--- src/rtl/cache_pkg.sv ---
// cache_pkg
// Shared definitions for the cache data-bank datapath: the line geometry,
// the line-reader state encoding and the helper that locates one
// (bank, way) word inside the flattened bank read-data bus.
// No ports (package).
package cache_pkg;

  localparam int SET_W  = 8;   // set index width (256 sets)
  localparam int WAYS   = 4;   // associativity, width of the way one-hot
  localparam int BANKS  = 4;   // banks per line, one word per bank
  localparam int DATA_W = 32;  // word width

  typedef enum logic [1:0] {
    IDLE = 2'd0,
    READ = 2'd1,
    SEND = 2'd2
  } reader_state_t;

  // LSB position of bank b, way w inside the flattened bank read-data bus.
  function automatic int bank_word_lsb(input int bank, input int way,
                                       input int ways, input int data_w);
    return (bank * ways + way) * data_w;
  endfunction

endpackage

--- src/rtl/line_way_select.sv ---
// line_way_select
// Combinational per-bank AND-OR way mux. For every bank it ORs together the
// words of all ways whose bit is set in 'way'. A one-hot 'way' gives a plain
// mux; zero gives an all-zero line; multi-hot gives the OR of the ways.
// Ports:
//   way        in  WAYS               way select (normally one-hot)
//   bank_data  in  BANKS*WAYS*DATA_W  flattened bank read data
//   line       out BANKS*DATA_W       selected line, bank 0 in the low word
module line_way_select #(
  parameter int WAYS   = cache_pkg::WAYS,
  parameter int BANKS  = cache_pkg::BANKS,
  parameter int DATA_W = cache_pkg::DATA_W
) (
  input  logic [WAYS-1:0]              way,
  input  logic [BANKS*WAYS*DATA_W-1:0] bank_data,
  output logic [BANKS*DATA_W-1:0]      line
);
  import cache_pkg::*;

  always_comb begin
    line = '0;
    for (int b = 0; b < BANKS; b++) begin
      for (int w = 0; w < WAYS; w++) begin
        if (way[w]) begin
          line[b*DATA_W +: DATA_W] = line[b*DATA_W +: DATA_W]
                                   | bank_data[bank_word_lsb(b, w, WAYS, DATA_W) +: DATA_W];
        end
      end
    end
  end

endmodule

--- src/rtl/data_bank_line_reader.sv ---
// data_bank_line_reader
// Read-side initiator for the cache data banks. Takes a (set, way) line-read
// request, drives the shared bank read set, captures the selected way's line
// one cycle later and streams it word by word on a valid/ready channel.
// Optional: define DATA_BANK_READER_STALL_CNT_EN to add perf_stall_cnt, a
// saturating count of cycles with out_valid && !out_ready.
// Ports:
//   clock, reset (async, active-low)
//   req_valid/req_ready/req_set/req_way   line-read request
//   bank_r_set  out  read set to all banks (1-cycle bank read latency)
//   bank_r_data in   flattened bank data, bank b way w at (b*WAYS+w)*DATA_W
//   out_valid/out_ready/out_data/out_idx/out_last   beat stream
//   busy        out  reader not idle
//   perf_stall_cnt out [15:0] (only with the macro defined)
module data_bank_line_reader #(
  parameter int SET_W  = cache_pkg::SET_W,
  parameter int WAYS   = cache_pkg::WAYS,
  parameter int BANKS  = cache_pkg::BANKS,
  parameter int DATA_W = cache_pkg::DATA_W,
  localparam int IDX_W = (BANKS > 1) ? $clog2(BANKS) : 1
) (
  input  logic                         clock,
  input  logic                         reset,
  input  logic                         req_valid,
  output logic                         req_ready,
  input  logic [SET_W-1:0]             req_set,
  input  logic [WAYS-1:0]              req_way,
  output logic [SET_W-1:0]             bank_r_set,
  input  logic [BANKS*WAYS*DATA_W-1:0] bank_r_data,
  output logic                         out_valid,
  input  logic                         out_ready,
  output logic [DATA_W-1:0]            out_data,
  output logic [IDX_W-1:0]             out_idx,
  output logic                         out_last,
`ifdef DATA_BANK_READER_STALL_CNT_EN
  output logic [15:0]                  perf_stall_cnt,
`endif
  output logic                         busy
);
  import cache_pkg::*;

  localparam logic [IDX_W-1:0] LAST_IDX = IDX_W'(BANKS - 1);

  reader_state_t     state, next_state;
  logic [SET_W-1:0]  set_reg;
  logic [WAYS-1:0]   way_reg;
  logic [DATA_W-1:0] buffer [BANKS];
  logic [IDX_W-1:0]  cnt;
  logic [BANKS*DATA_W-1:0] line;
  logic              at_last;

  assign at_last = (cnt == LAST_IDX);

  // Way mux works on the latched way so the capture in READ is independent
  // of whatever the requester drives after the handshake.
  line_way_select #(
    .WAYS  (WAYS),
    .BANKS (BANKS),
    .DATA_W(DATA_W)
  ) u_way_select (
    .way      (way_reg),
    .bank_data(bank_r_data),
    .line     (line)
  );

  // State register
  always_ff @(posedge clock or negedge reset) begin
    if (!reset) begin
      state <= IDLE;
    end else begin
      state <= next_state;
    end
  end

  // Next-state logic
  always_comb begin
    next_state = state;
    case (state)
      IDLE:    if (req_valid) next_state = READ;
      READ:    next_state = SEND;
      SEND:    if (out_ready && at_last) next_state = IDLE;
      default: next_state = IDLE;
    endcase
  end

  // Outputs. In IDLE the request set goes straight to the banks so the read
  // overlaps the handshake cycle; otherwise the latched set keeps the bank
  // inputs quiet.
  always_comb begin
    req_ready  = (state == IDLE);
    busy       = (state != IDLE);
    bank_r_set = (state == IDLE) ? req_set : set_reg;
    out_valid  = (state == SEND);
    out_data   = (state == SEND) ? buffer[cnt] : '0;
    out_idx    = (state == SEND) ? cnt : '0;
    out_last   = (state == SEND) && at_last;
  end

  // Request latch, line capture and beat counter. The buffer freezes the line
  // at capture so later bank writes cannot leak into a transfer in progress.
  always_ff @(posedge clock or negedge reset) begin
    if (!reset) begin
      set_reg <= '0;
      way_reg <= '0;
      cnt     <= '0;
      for (int b = 0; b < BANKS; b++) begin
        buffer[b] <= '0;
      end
    end else begin
      case (state)
        IDLE: begin
          if (req_valid) begin
            set_reg <= req_set;
            way_reg <= req_way;
          end
        end
        READ: begin
          cnt <= '0;
          for (int b = 0; b < BANKS; b++) begin
            buffer[b] <= line[b*DATA_W +: DATA_W];
          end
        end
        SEND: begin
          if (out_ready && !at_last) begin
            cnt <= cnt + 1'b1;
          end
        end
        default: ;
      endcase
    end
  end

`ifdef DATA_BANK_READER_STALL_CNT_EN
  // Saturating stall counter, cleared only by reset.
  always_ff @(posedge clock or negedge reset) begin
    if (!reset) begin
      perf_stall_cnt <= '0;
    end else if (out_valid && !out_ready && (perf_stall_cnt != 16'hFFFF)) begin
      perf_stall_cnt <= perf_stall_cnt + 16'd1;
    end
  end
`endif

endmodule
--- config.mk ---
export PLATFORM = asap7
export DESIGN_NAME = data_bank_line_reader
export DESIGN_NICKNAME = d
export VERILOG_FILES = /design/src/rtl/cache_pkg.sv /design/src/rtl/line_way_select.sv /design/src/rtl/data_bank_line_reader.sv
export SDC_FILE = /design/constraint.sdc
export NUM_CORES = 1
export LEC_CHECK = 0
export ABC_AREA = 1
export BUFFER_PORTS_ARGS = -buffer_cell BUFx2_ASAP7_75t_R
export CAP_MARGIN = 25
export CORE_UTILIZATION = 40
export CORNER = BC
export CTS_CLUSTER_SIZE = 25
export DETAILED_ROUTE_END_ITERATION = 12
export HOLD_SLACK_MARGIN = 15.0
export PLACE_DENSITY = 0.78
export SYNTH_ARGS = -nofsm -noshare
export SYNTH_HDL_FRONTEND = slang
export SYNTH_SLANG_ARGS = --single-unit
--- constraint.sdc ---
# times in ps, capacitances in fF
create_clock -name clock -period 270 [get_ports clock]
set_input_delay 13.5 -clock clock [delete_from_list [all_inputs] [get_ports clock]]
set_output_delay 13.5 -clock clock [all_outputs]
set_load 2 [all_outputs]
==> metrics <==
Worst Skew 10.7 ps; largest net degree at the start of global routing 70; Leak 196 nW; CP endpoint kind flop; failing checks negative hold slack, negative setup slack; Worst-Margin Slew 131 ps; DRC errors left 0; post-synthesis register bit count 144; most used cell, CP BUFx2; # H-tree levels 4; Post-layout nets 3897; DP Cell Count 2420; CP max stage cell DFFASRHQNx1; Slew Viols, Final 0; Final Util 69.5%; drt first pass iters 6; Die W 23.9 µm; Port-buffer cells 573; core area 472 µm²; global-route wire length before repair 10100 µm; Worst slew margin 59.0%; Critical Path, Cell by Cell BUFx3 -> NAND2x2 -> BUFx6f -> AOI21x1 -> BUFx2 -> AOI21x1 -> BUFx2 -> BUFx2 -> BUFx2; critical path class reg -> reg; distinct cell type count after synthesis 19; setup TNS -6.35 ps; DR WL/cell 2.38 µm; Detail Placement HPWL 5160 µm; post-route cell area 328 µm²; Fin. Hold Viols 43; Data arrival, critical path 321 ps; Required @ worst endpoint 318 ps; Layout fillers 1862; final setup violation count 4; initial core utilization 40.6%; post-layout minimum cycle time 273 ps; Syn Area/Cell 0.120 µm²; max incr delay on CP 46 ps; Overall Power 0.00998 W; DR vias 22800; CP Launch Type flop; vias in the first global route 18800; n_diodes 0; clock latency on the worst-skew pair 67 ps; fraction of layout cells with a size suffix above 1 60.0%; Mapped Cells 1599; P&R area growth vs syn 70.9%; Max Buffers Root-to-Sink 2; vias per cell 6.44; CTS root buf BUFx8; f_max 3660 MHz; Hold WS -16.9 ps; status finished with violations; Seq/Total Area, Yosys 28.4%; num ports 574; CTS tree built; CTS Buf Count 17; Die ar. 571 µm²; overall routed net length 8430 µm; fin crit share 101%; Cell Area, Synth 192 µm²; Setup WS post-layout -3.30 ps; gr ovfl total 0; clock slew at reported path FFs 11 ps; row count 80; 1st-iter DRT viols 363; Post-DP Area 241 µm²; Synthesis Warnings 1; Pwr Density 30400 nW/µm²; Antenna Violating Nets Remaining 0; max reg flops 128; crit path max fanout 44; CTS Sinks 144; final cell count without fillers 3542; Final Wtd Congestion 0.617; VDD IR max 17800 µV; GRT Total Usage 14.3%; Worst Hold Class in -> reg; Max-Cap Viols 0; Die Y 23.9 µm
[kinds of logic after synthesis]
group	after synthesis	synth area share [%]
AO/OA/AOI/OAI	376	22.7
buffers and inverters	146	6.05
flip-flops	144	28.4
other	1	0.0228
AND/OR/NAND/NOR	932	42.8
[layer usage]
metal | wire (µm) | vias up | track usage [%]
M1 | - | 8441 | -
M2 | 2510 | 11700 | 32.2
M3 | 4140 | 2233 | 28.2
M4 | 1210 | 447 | 4.82
M5 | 552 | 6 | 5.06
M6 | 3 | 4 | 0
M7 | 21 | - | 0
[cells in the mapped netlist, drive strengths merged]
| library cell | n | share of area, % |
|---|---|---|
| OAI21 | 79 | 4.8 |
| AOI21 | 288 | 17 |
| NOR2 | 264 | 12 |
| BUF | 114 | 5.3 |
| NAND2 | 403 | 19 |
| AND3 | 8 | 0.36 |
| AND2 | 257 | 12 |
| INV | 32 | 0.77 |
| AO21 | 9 | 0.41 |
| DFFASRHQN | 144 | 28 |
| TIEHI | 1 | 0.023 |
[cells in the final DEF, fill, tap and decap left out, types with 8 or more instances in the layout]
| master | n |
|---|---|
| AO21x1 | 9 |
| NAND2x1 | 393 |
| AOI21x1 | 288 |
| AND2x2 | 256 |
| INVx1 | 23 |
| DFFASRHQNx1 | 144 |
| TIEHIx1 | 144 |
| BUFx16f | 16 |
| BUFx6f | 19 |
| BUFx2 | 1658 |
| OAI21x1 | 79 |
| AND3x1 | 8 |
| NOR2x1 | 264 |
| NAND2x2 | 10 |
| BUFx3 | 43 |
[stage by stage]
step | setup WS, ps | hold slack, ps
after global placement | 57.0 | 26.7
after global routing | -1.64 | -18.7
after detailed placement | 52.5 | 26.4
after floorplan | 113 | -3.40
final | -3.30 | -16.9
after CTS | 1.40 | -34.1
[area by class of cell]
| cell class | instances | area, µm² | share of cell area (%) |
|---|---|---|---|
| Timing Repair Buffer | 1722 | 128 | 38.9 |
| Clock inverter | 9 | 1.05 | 0.320 |
| Clock buffer | 23 | 6.42 | 1.96 |
| Multi-Input combinational cell | 1308 | 126 | 38.3 |
| Tie cell | 144 | 6.30 | 1.92 |
| Inverter | 32 | 1.59 | 0.484 |
| Sequential cell | 144 | 54.6 | 16.6 |
| Tap cell | 160 | 4.67 | 1.42 |
[power by group]
part | total, W | switching [W] | internal (W)
Combinational | 0.00706 | 0.00362 | 0.00343
Clock | 0.00112 | 0.000414 | 0.000708
Sequential | 0.00180 | 0.000367 | 0.00144
[path summary, 6_finish.rpt]
kind / startpoint / end / slack (ps) / depth (start not counted)
max: state[1] / buffer[13] / -3 / 9
min: bank_r_data[109] / buffer[109] / -17 / 5
max reg2reg: state[1] / buffer[13] / -3 / 9
min reg2reg: buffer[95] / buffer[95] / 63 / 3
max in group asynchronous: reset / buffer[34] / 177 / 7
min in group asynchronous: reset / buffer[74] / 25 / 6
[worst max-delay path: cells and delay by family, from the launching register on]
| kind | cells | cell delay (ps) |
|---|---|---|
| compound gates | 2 | 24 |
| buf+inv | 6 | 115 |
| flops | 1 | 46 |
| simple gates | 1 | 37 |
[what timing repair did]
item                       4_1_cts  5_1_grt
hold endpoints to repair       272      144
pin swaps                        0        1
resized for setup                0        3
setup buffers                    1        3
setup endpoints to repair       18       26
hold buffers                   491      595
Note: power is estimated with default switching activity, not from simulation.
